File: src/rtl/uart_tx_engine.sv
// UART transmit engine: start bit, DATA_WIDTH data bits LSB-first, optional parity, 1 or 2 stop bits.
// Parity support is built only when UART_TX_PARITY_EN is defined; otherwise par_en/par_typ are ignored.
module uart_tx_engine #(
    parameter int DATA_WIDTH = 8
) (
    input  logic                  clk,
    input  logic                  rst_n,
    input  logic                  tick,
    input  logic [DATA_WIDTH-1:0] p_data,
    input  logic                  data_valid,
    input  logic                  par_en,
    input  logic                  par_typ,
    input  logic                  stop2,
    output logic                  data_ack,
    output logic                  tx_out,
    output logic                  busy
);

    localparam int CW = (DATA_WIDTH > 1) ? $clog2(DATA_WIDTH) : 1;
    localparam logic [CW-1:0] LAST_BIT = CW'(DATA_WIDTH - 1);

    typedef enum logic [2:0] {
        IDLE   = 3'd0,
        START  = 3'd1,
        DATA   = 3'd2,
        STOP   = 3'd3
`ifdef UART_TX_PARITY_EN
        , PARITY = 3'd4
`endif
    } state_t;

    state_t                state_q, state_d;
    logic [CW-1:0]         cnt_q, cnt_d;
    logic                  stop_cnt_q, stop_cnt_d;
    logic [DATA_WIDTH-1:0] data_q, data_d;
    logic                  stop2_q, stop2_d;
    logic                  tx_q, tx_d;
    logic                  busy_q, busy_d;
    logic                  ack_q;
    logic                  accept;

`ifdef UART_TX_PARITY_EN
    logic par_en_q, par_en_d;
    logic par_typ_q, par_typ_d;
`else
    logic unused_par;
    assign unused_par = par_en ^ par_typ;
`endif

    always_comb begin
        state_d    = state_q;
        cnt_d      = cnt_q;
        stop_cnt_d = stop_cnt_q;
        data_d     = data_q;
        stop2_d    = stop2_q;
        accept     = 1'b0;
`ifdef UART_TX_PARITY_EN
        par_en_d   = par_en_q;
        par_typ_d  = par_typ_q;
`endif
        case (state_q)
            IDLE: begin
                if (tick && data_valid) accept = 1'b1;
            end
            START: begin
                if (tick) begin
                    state_d = DATA;
                    cnt_d   = '0;
                end
            end
            DATA: begin
                if (tick) begin
                    if (cnt_q == LAST_BIT) begin
                        stop_cnt_d = 1'b0;
`ifdef UART_TX_PARITY_EN
                        state_d = par_en_q ? PARITY : STOP;
`else
                        state_d = STOP;
`endif
                    end else begin
                        cnt_d = cnt_q + 1'b1;
                    end
                end
            end
`ifdef UART_TX_PARITY_EN
            PARITY: begin
                if (tick) begin
                    state_d    = STOP;
                    stop_cnt_d = 1'b0;
                end
            end
`endif
            STOP: begin
                // stop_cnt counts completed stop bits; the final one ends when it equals stop2
                if (tick) begin
                    if (stop_cnt_q == stop2_q) begin
                        if (data_valid) accept = 1'b1;
                        else            state_d = IDLE;
                    end else begin
                        stop_cnt_d = 1'b1;
                    end
                end
            end
            default: state_d = IDLE;
        endcase

        if (accept) begin
            state_d    = START;
            data_d     = p_data;
            stop2_d    = stop2;
            cnt_d      = '0;
            stop_cnt_d = 1'b0;
`ifdef UART_TX_PARITY_EN
            par_en_d   = par_en;
            par_typ_d  = par_typ;
`endif
        end
    end

    // tx_out is registered from the next state so the line changes on the same edge as the state
    always_comb begin
        tx_d = 1'b1;
        case (state_d)
            START:  tx_d = 1'b0;
            DATA:   tx_d = data_d[cnt_d];
`ifdef UART_TX_PARITY_EN
            PARITY: tx_d = (^data_d) ^ par_typ_d;
`endif
            default: tx_d = 1'b1;
        endcase
        busy_d = (state_d != IDLE);
    end

    always_ff @(posedge clk or negedge rst_n) begin
        if (!rst_n) begin
            state_q    <= IDLE;
            cnt_q      <= '0;
            stop_cnt_q <= 1'b0;
            data_q     <= '0;
            stop2_q    <= 1'b0;
            tx_q       <= 1'b1;
            busy_q     <= 1'b0;
            ack_q      <= 1'b0;
`ifdef UART_TX_PARITY_EN
            par_en_q   <= 1'b0;
            par_typ_q  <= 1'b0;
`endif
        end else begin
            state_q    <= state_d;
            cnt_q      <= cnt_d;
            stop_cnt_q <= stop_cnt_d;
            data_q     <= data_d;
            stop2_q    <= stop2_d;
            tx_q       <= tx_d;
            busy_q     <= busy_d;
            ack_q      <= accept;
`ifdef UART_TX_PARITY_EN
            par_en_q   <= par_en_d;
            par_typ_q  <= par_typ_d;
`endif
        end
    end

    assign tx_out   = tx_q;
    assign busy     = busy_q;
    assign data_ack = ack_q;

endmodule

File: config.mk
export PLATFORM = asap7
export DESIGN_NAME = uart_tx_engine
export DESIGN_NICKNAME = d
export VERILOG_FILES = /design/src/rtl/uart_tx_engine.sv
export SDC_FILE = /design/constraint.sdc
export NUM_CORES = 1
export LEC_CHECK = 0
export ABC_CLOCK_PERIOD_IN_PS = 220
export BUFFER_PORTS_ARGS = -buffer_cell BUFx2_ASAP7_75t_R
export CORE_MARGIN = 1.2
export CORE_UTILIZATION = 49
export CORNER = BC
export CTS_BUF_LIST = BUFx8_ASAP7_75t_R
export CTS_CLUSTER_DIAMETER = 5
export DETAILED_ROUTE_END_ITERATION = 16
export PLACE_DENSITY_LB_ADDON = 0.3
export SYNTH_ARGS = -nofsm -noshare
export SYNTH_HDL_FRONTEND = slang
export SYNTH_SLANG_ARGS = --single-unit
File: constraint.sdc
# times in ps, capacitances in fF
create_clock -name clk -period 220 [get_ports clk]
set_input_delay 33 -clock clk [delete_from_list [all_inputs] [get_ports clk]]
set_output_delay 33 -clock clk [all_outputs]
set_load 1 [all_outputs]
==> results.sh, run 1 <==
export IMPL_viasPerCell=5.63
export IMPL_hold_viol_final=0
export IMPL_coreArea_um2=30.3
export IMPL_place_inst=205
export IMPL_path_cells="XNOR2x2, AND3x2, NOR2x2, INVx4, OR4x2, OA211x2, OAI22x1, AO22x1, AO21x2"
export IMPL_yosysTopAreaCell="DFFASRHQNx1"
export IMPL_synth_area_top_cells="DFFASRHQNx1 (43%), OA21x2 (7.8%), NAND2x1 (4.5%)"
export IMPL_final_common_cell="BUFx3"
export IMPL_cts_max_path_buffers=2
export IMPL_clk_pin_slew_ps=11
export IMPL_syn_avg_cell_area_um2=0.142
export IMPL_violations="setup timing"
export IMPL_die_area_um2=65.0
export IMPL_skew_ps=1.16
export IMPL_slowest_delay_ps=44
export IMPL_ys_ff_latch=18
export IMPL_r2r_end="tx_out$_DFF_PN1_"
export IMPL_dp_hpwl_um=220
export IMPL_max_slew_margin_rel_pct=81.5
export IMPL_antenna_cells=0
export IMPL_cap_viol_max_count=0
export IMPL_cts_buffers=3
export IMPL_run_status="finished with violations"
export IMPL_grt_max_degree=19
export IMPL_crit_required_ps=241
export IMPL_path_max_fanout=7
export IMPL_end_kind="flop"
export IMPL_max_vdd_ir_drop_uv=18500
export IMPL_cts_hold_buf=0
export IMPL_setup_slack_ps=-7.52
export IMPL_root_buffer="BUFx8"
export IMPL_fp_row_count=20
export IMPL_die_w_um=8.06
export IMPL_dp_slack_ps=-5.14
export IMPL_mappedNetlistArea_um2=15.7
export IMPL_gp_congestion=0.458
export IMPL_postCtsResizedCells=0
export IMPL_wl_um=286
export IMPL_finalCriticalPeriod_ps=228
export IMPL_setup_viol=1
export IMPL_synth_main_ff_cell="DFFASRHQNx1"
export IMPL_io_pins=18
export IMPL_critPathKind="flop to flop"
export IMPL_clk_latency_ps=33
export IMPL_fin_nets=185
export IMPL_syn_inst=111
export IMPL_power_leakage_nw=11.7
export IMPL_synth_cell_types=36
export IMPL_cp_top_family="compound AO/OA/AOI/OAI gates"
export IMPL_fmax_mhz=4400
export IMPL_clkSinkCount=18
export IMPL_start_util_pct=51.8
export IMPL_synth_top_area_share_pct=43.4
export IMPL_syn_to_final_growth_pct=35.5
export IMPL_grt_pass1_wl_um=498
export IMPL_grt_pass1_vias=1166
export IMPL_finalNonFillerCells=209
export IMPL_cp_start_kind="flop"
export IMPL_grt_total_usage_pct=5.73
export IMPL_r2r_start="stop2_q$_DFFE_PN0P_"
export IMPL_fillers=165
export IMPL_antenna_left=0
export IMPL_power_density_mw_per_mm2=40600
export IMPL_rsz0062_at_grt="true"
export IMPL_critPathBufInv=1
export IMPL_hp_class="input port to async pin"
export IMPL_final_cell_mix="BUFx3 (25), DFFASRHQNx1 (18), TIEHIx1 (18), INVx1 (15), BUFx2 (15)"
export IMPL_drt_pass1_iter_count=2
export IMPL_drive_above_1_share_pct=47.9
export IMPL_crit_arrival_ps=248
export IMPL_die_height_um=8.06
export IMPL_tritoncts="built"
export IMPL_drt_iter0_drc=22
export IMPL_fin_crit_sh_pct=103
export IMPL_htree_levels=1
export IMPL_async_flop_share_pct=100
export IMPL_final_util_pct=70.2
export IMPL_num_vias=1177
export IMPL_cts_setup_buffers=0
export IMPL_overflow=0
export IMPL_power_total_w=0.000865
export IMPL_drc=0
export IMPL_maxSlewViolCount=0
export IMPL_rr_worst_depth=9
export IMPL_rrSetupSlack_ps=-8
export IMPL_yosysWarnings=1
export IMPL_synth_seq_area_share_pct=43.4
export IMPL_cpMaxStageDelayCell="DFFASRHQNx1"
export IMPL_wl_per_cell_um=1.37
export IMPL_io_buffers=15
export IMPL_worst_slew_pin_transition_ps=59.1
worst max path at each step:
stage / start / endpoint / depth (start not counted)
after floorplan: stop2_q$_DFFE_PN0P_ / tx_out$_DFF_PN1_ / 9
after global placement: stop2_q$_DFFE_PN0P_ / tx_out$_DFF_PN1_ / 9
after detailed placement: stop2_q$_DFFE_PN0P_ / tx_out$_DFF_PN1_ / 9
after CTS: stop2_q$_DFFE_PN0P_ / tx_out$_DFF_PN1_ / 9
after global routing: stop2_q$_DFFE_PN0P_ / tx_out$_DFF_PN1_ / 9
final: stop2_q$_DFFE_PN0P_ / tx_out$_DFF_PN1_ / 9
area by class of cell:
cell class / instances / area (um2) / area share [%]
Clock buffer: 4 / 0.700 / 3.29
Inverter: 17 / 0.802 / 3.76
Multi-Input combinational cell: 70 / 7.45 / 35.0
Sequential cell: 18 / 6.82 / 32.0
Tap cell: 40 / 1.17 / 5.48
Tie cell: 18 / 0.787 / 3.70
Timing Repair Buffer: 42 / 3.57 / 16.8
cell usage after synthesis (2+ instances only):
master       number
DFFASRHQNx1      18
OA211x2           3
AOI21x1           2
AND4x1            3
INVx1            15
OR3x1             6
OAI21x1           5
NOR2x2            2
OA21x2           12
AO21x1            4
AND3x1            2
AND2x2            4
NAND2x1           8
BUFx6f            2
OR2x2             4
report_power, final:
group / total, W / internal, W / switching (W)
combinational: 0.000507 / 0.000283 / 0.000225
sequential: 0.000234 / 0.000203 / 0.0000311
clock: 0.000123 / 0.0000821 / 0.0000414
total: 0.000865 / 0.000568 / 0.000297
cells by family after synthesis:
family	Yosys count	synth area share, %
simple gates	36	22.6
buf+inv	22	8.91
other cells	1	0.278
xor+xnor	2	2.04
compound gates	32	22.7
flops	18	43.4
registers in the layout, summed over array words and instances, names as in the netlist:
signal / count
state_q: 2
data_q: 8
cnt_q: 3
data_ack: 1
stop2_q: 1
busy: 1
stop_cnt_q: 1
tx_out: 1
stage by stage:
stage	cell area (um2)	hold WS (ps)	TNS, ps
after floorplan	16.5	7.21	-13.3
after CTS	21.3	7.29	-6.73
final	21.3	6.48	-7.52
after detailed placement	20.6	37.8	-5.14
after global placement	20.6	37.0	-4.08
after global routing	21.3	7.39	-13.6
worst reg2reg max path, delay by kind of cell (launching register included):
family | cells | stage delay (ps)
flops | 1 | 44
compound gates | 4 | 75
buf+inv | 1 | 9
xor+xnor | 1 | 27
simple gates | 3 | 60
layer usage:
layer / part of all wire (%) / track usage [%] / vias up / wire length (um)
M1: - / - / 469 / -
M2: 35 / 11.6 / 634 / 99
M3: 53 / 13.0 / 63 / 153
M4: 7.7 / 1.30 / 11 / 22
M5: 3.5 / 1.71 / 0 / 10
M6: 0 / 0 / 0 / 0
M7: 0 / 0 / - / 0
Power figures use the tool's default switching activity.
==> run 2, diff against run 1 <==
==> constraint.sdc (replaced) <==
# times in ps, capacitances in fF
create_clock -name clk -period 220 [get_ports clk]
set_input_delay 11 -clock clk [delete_from_list [all_inputs] [get_ports clk]]
set_output_delay 11 -clock clk [all_outputs]
set_load 1 [all_outputs]
==> results.sh, run 2 (same netlist as run 1, synthesis figures left out) <==
export IMPL_clk_latency_ps=33
export IMPL_finalCriticalPeriod_ps=227
export IMPL_setup_viol=1
export IMPL_gp_congestion=0.454
export IMPL_violations="setup timing"
export IMPL_max_vdd_ir_drop_uv=18000
export IMPL_clk_pin_slew_ps=10
export IMPL_power_density_mw_per_mm2=38700
export IMPL_drc=0
export IMPL_tritoncts="built"
export IMPL_syn_to_final_growth_pct=37.4
export IMPL_coreArea_um2=30.3
export IMPL_crit_arrival_ps=247
export IMPL_finalInstanceArea_um2=21.6
export IMPL_final_common_cell="BUFx2"
export IMPL_grt_pass1_vias=1210
export IMPL_placed_area_um2=20.2
export IMPL_fin_hold_ws_ps=3.40
export IMPL_htree_levels=1
export IMPL_top_regs="data_q (8), cnt_q (3), state_q (2)"
export IMPL_root_buffer="BUFx8"
export IMPL_viasPerCell=5.72
export IMPL_io_buffers=15
export IMPL_drt_iter0_drc=32
export IMPL_start_util_pct=51.8
export IMPL_drt_pass1_iter_count=2
export IMPL_wl_per_cell_um=1.36
export IMPL_end_kind="flop"
export IMPL_top_register="data_q"
export IMPL_die_w_um=8.06
export IMPL_overflow=0
export IMPL_rsz0062_at_grt="true"
export IMPL_cts_buffers=3
export IMPL_hp_class="input port to flop"
export IMPL_final_cell_mix="BUFx2 (27), BUFx3 (22), DFFASRHQNx1 (18), TIEHIx1 (18), INVx1 (15)"
export IMPL_io_pins=18
export IMPL_maxSlewViolCount=0
export IMPL_grt_total_usage_pct=5.96
export IMPL_grt_pass1_wl_um=516
export IMPL_crit_required_ps=240
export IMPL_path_max_fanout=7
export IMPL_dp_hpwl_um=221
export IMPL_die_height_um=8.06
export IMPL_antenna_cells=0
export IMPL_cts_max_path_buffers=2
export IMPL_clkSinkCount=18
export IMPL_drive_above_1_share_pct=50.0
export IMPL_power_total_w=0.000835
export IMPL_wl_um=294
export IMPL_max_slew_margin_rel_pct=82.2
export IMPL_grt_max_degree=18
export IMPL_fp_row_count=20
export IMPL_fmax_mhz=4400
export IMPL_antenna_left=0
export IMPL_skew_ps=1.15
export IMPL_setup_slack_ps=-7.18
export IMPL_postCtsResizedCells=0
export IMPL_hold_viol_final=0
export IMPL_largest_reg_flops=8
export IMPL_run_status="finished with violations"
export IMPL_die_area_um2=65.0
export IMPL_power_leakage_nw=11.7
export IMPL_fin_crit_sh_pct=103
export IMPL_num_vias=1236
export IMPL_critPathKind="flop to flop"
export IMPL_cp_start_kind="flop"
export IMPL_dp_slack_ps=-4.21
export IMPL_worst_slew_pin_transition_ps=56.9
export IMPL_cap_viol_max_count=0
export IMPL_fin_nets=193
[run 2: changes by cell type in the layout (fill, tap and decap cells not counted), sizes merged]
cell / before / now
BUF: 46 / 53
[run 2: worst max-delay path: stages, from the launching register on]
cell and delay, ps:
DFFASRHQNx1 43, BUFx6f 17, NOR2x2 9, AND3x2 17, NOR2x2 10, INVx4 8
OR4x2 34, OA211x2 30, OAI22x1 10, AO22x1 19, AO21x2 15
[run 2: where the power goes]
group | switching [W] | internal [W] | leakage, nW
logic | 0.000220 | 0.000276 | 9.15
clock network | 0.0000381 | 0.0000619 | 0.457
registers | 0.0000353 | 0.000203 | 2.11
[run 2: through the flow]
step	TNS [ps]	util [%]	instances
2_1_floorplan	-13.3	-	128
3_3_place_gp	-2.65	66.6	201
6_report	-7.18	71.2	216
4_1_cts	-5.18	71.2	216
5_1_grt	-13.2	71.2	216
3_5_place_dp	-4.21	66.6	201
[run 2: repair_timing]
| action | in CTS | in global routing |
|---|---|---|
| setup buffers | 0 | 0 |
| setup endpoints to repair | 1 | 1 |
| hold endpoints to repair | 26 | 0 |
| pin swaps | 1 | 0 |
| hold buffers | 12 | 0 |
[run 2: final cells by class]
cell class / count / area (um2)
inverter: 17 / 0.802
tap: 40 / 1.17
tie: 18 / 0.787
sequential: 18 / 6.82
multi-input combinational: 70 / 7.45
timing repair buffer: 50 / 4.04
fill: 158 / 8.73
clock buffer: 3 / 0.525
[run 2: metal layers]
layer	GRT usage (%)	wire length, um	up-vias	part of all wire, %
M7	0	0	-	0
M6	0	0	0	0
M5	1.90	10	0	3.4
M4	1.61	25	12	8.5
M3	13.0	159	74	54
M2	12.3	99	666	34
M1	-	-	484	-
[run 2: path summary, 6_finish.rpt]
path | startpoint | to | slack [ps] | cells after the start
hold reg to reg | data_q[0]$_DFF_PN0_ | data_q[0]$_DFF_PN0_ | 37 | 1
hold / removal | p_data[5] | data_q[5]$_DFF_PN0_ | 3 | 3
max in group asynchronous | rst_n | data_q[5]$_DFF_PN0_ | 174 | 5
setup / recovery | state_q[1]$_DFF_PN0_ | tx_out$_DFF_PN1_ | -7 | 10
setup reg to reg | state_q[1]$_DFF_PN0_ | tx_out$_DFF_PN1_ | -7 | 10
min in group asynchronous | rst_n | tx_out$_DFF_PN1_ | 4 | 4
==> run 3, diff against run 2 <==
--- a/config.mk
+++ b/config.mk
@@ -6,5 +6,4 @@
 export NUM_CORES = 1
 export LEC_CHECK = 0
-export ABC_CLOCK_PERIOD_IN_PS = 220
 export BUFFER_PORTS_ARGS = -buffer_cell BUFx2_ASAP7_75t_R
 export CORE_MARGIN = 1.2
@@ -13,4 +12,5 @@
 export CTS_BUF_LIST = BUFx8_ASAP7_75t_R
 export CTS_CLUSTER_DIAMETER = 5
+export CTS_CLUSTER_SIZE = 28
 export DETAILED_ROUTE_END_ITERATION = 16
 export PLACE_DENSITY_LB_ADDON = 0.3
==> constraint.sdc (replaced) <==
# times in ps, capacitances in fF
create_clock -name clk -period 220 [get_ports clk]
set_input_delay 0 -clock clk [delete_from_list [all_inputs] [get_ports clk]]
set_output_delay 0 -clock clk [all_outputs]
set_load 1 [all_outputs]
==> results.sh, run 3 (same netlist as run 1, synthesis figures left out) <==
export IMPL_run_status="finished with violations"
export IMPL_violations="setup timing"
export IMPL_fin_nets=203
export IMPL_fmax_mhz=4420
export IMPL_clk_latency_ps=33
export IMPL_fin_crit_sh_pct=103
export IMPL_fin_tns_setup_ps=-6.18
export IMPL_critPathKind="flop to flop"
export IMPL_hp_class="input port to flop"
export IMPL_top_register="data_q"
export IMPL_cap_viol_max_count=0
export IMPL_power_density_mw_per_mm2=38100
export IMPL_setup_viol=1
export IMPL_gp_congestion=0.460
export IMPL_drt_iter0_drc=27
export IMPL_start_util_pct=51.8
export IMPL_place_inst=199
export IMPL_worst_slew_pin_transition_ps=60.1
export IMPL_skew_ps=1.13
export IMPL_finalCriticalPeriod_ps=226
export IMPL_power_leakage_nw=12.2
export IMPL_antenna_cells=0
export IMPL_wl_um=331
export IMPL_die_height_um=8.06
export IMPL_clkSinkCount=18
export IMPL_cts_max_path_buffers=2
export IMPL_die_area_um2=65.0
export IMPL_max_slew_margin_rel_pct=81.2
export IMPL_drt_pass1_iter_count=3
export IMPL_whs_path_depth=4
export IMPL_largest_reg_flops=8
export IMPL_htree_levels=1
export IMPL_grt_total_usage_pct=6.56
export IMPL_antenna_left=0
export IMPL_crit_required_ps=240
export IMPL_syn_to_final_growth_pct=42.2
export IMPL_fp_row_count=20
export IMPL_overflow=0
export IMPL_viasPerCell=5.92
export IMPL_grt_pass1_wl_um=565
export IMPL_cp_start_kind="flop"
export IMPL_finalNonFillerCells=226
export IMPL_rr_worst_depth=9
export IMPL_io_buffers=15
export IMPL_root_buffer="BUFx8"
export IMPL_max_vdd_ir_drop_uv=19400
export IMPL_grt_pass1_vias=1315
export IMPL_final_util_pct=73.7
export IMPL_clk_pin_slew_ps=11
export IMPL_cts_buffers=3
export IMPL_coreArea_um2=30.3
export IMPL_placed_area_um2=20.0
export IMPL_rsz0062_at_grt="true"
export IMPL_crit_arrival_ps=246
export IMPL_drc=0
export IMPL_end_kind="flop"
export IMPL_path_max_fanout=6
export IMPL_final_common_cell="BUFx2"
export IMPL_io_pins=18
export IMPL_top_regs="data_q (8), cnt_q (3), state_q (2)"
export IMPL_finalInstanceArea_um2=22.4
export IMPL_drive_above_1_share_pct=52.7
export IMPL_dp_hpwl_um=231
export IMPL_wl_per_cell_um=1.46
export IMPL_tritoncts="built"
export IMPL_hold_viol_final=0
export IMPL_num_vias=1338
export IMPL_maxSlewViolCount=0
export IMPL_setup_slack_ps=-6.18
export IMPL_grt_max_degree=19
export IMPL_die_w_um=8.06
export IMPL_final_cell_mix="BUFx2 (35), BUFx3 (24), DFFASRHQNx1 (18), TIEHIx1 (18), INVx1 (15)"
## run 3: cell count changes in the layout (fill, tap and decap cells not counted), sizes merged
cell,change
BUF,+10
## run 3: final timing paths
check | start | to | slack, ps
max | stop2_q$_DFFE_PN0P_ | tx_out$_DFF_PN1_ | -6
min | p_data[5] | data_q[5]$_DFF_PN0_ | 4
max reg2reg | stop2_q$_DFFE_PN0P_ | tx_out$_DFF_PN1_ | -6
min reg2reg | data_q[0]$_DFF_PN0_ | data_q[0]$_DFF_PN0_ | 38
max in group asynchronous | rst_n | tx_out$_DFF_PN1_ | 183
min in group asynchronous | rst_n | busy$_DFF_PN0_ | 7
## run 3: layout make-up
cell class | count | area (um2)
clock buffer | 3 | 0.525
fill | 158 | 7.98
inverter | 17 | 0.802
multi-input combinational | 70 | 7.45
sequential | 18 | 6.82
tap | 40 | 1.17
tie | 18 | 0.787
timing repair buffer | 60 | 4.80
## run 3: what timing repair did
item | 4_1_cts | 5_1_grt
endpoints found under the setup margin | 1 | 1
gates resized for setup | 0 | 0
cloned | 0 | 0
endpoints found under the hold margin | 27 | 0
setup buffers | 4 | 0
hold buffers | 20 | 0
## run 3: worst max-delay path, stage by stage, from the launching register on
cell	delay (ps)
DFFASRHQNx1	44
XNOR2x2	27
AND3x2	14
NOR2x2	11
INVx4	9
OR4x2	32
OA211x2	29
OAI22x1	10
AO22x1	19
AO21x2	15
## run 3: where the power goes
group / total (W) / switching [W] / leakage [nW] / internal [W]
clock network: 0.000101 / 0.0000387 / 0.457 / 0.0000619
registers: 0.000237 / 0.0000341 / 2.11 / 0.000203
logic: 0.000515 / 0.000228 / 9.65 / 0.000286
total: 0.000853 / 0.000301 / 12.2 / 0.000551
## run 3: per-stage QoR
stage / power (W) / hold slack, ps / setup WS (ps)
final: 0.000853 / 3.91 / -6.18
after global routing: 0.000882 / 3.74 / -11.0
after CTS: 0.000849 / 2.75 / -4.98
after detailed placement: 0.000721 / 8.32 / -7.57
after global placement: 0.000713 / 8.43 / -2.13
after floorplan: 0.000608 / -25.8 / -13.3
## run 3: per-layer routing
metal	vias up	track usage [%]	wire length [um]
M1	504	-	-
M2	725	13.5	118
M3	97	14.2	172
M4	12	2.17	30
M5	0	1.97	10
M6	0	0	0
M7	-	0	0
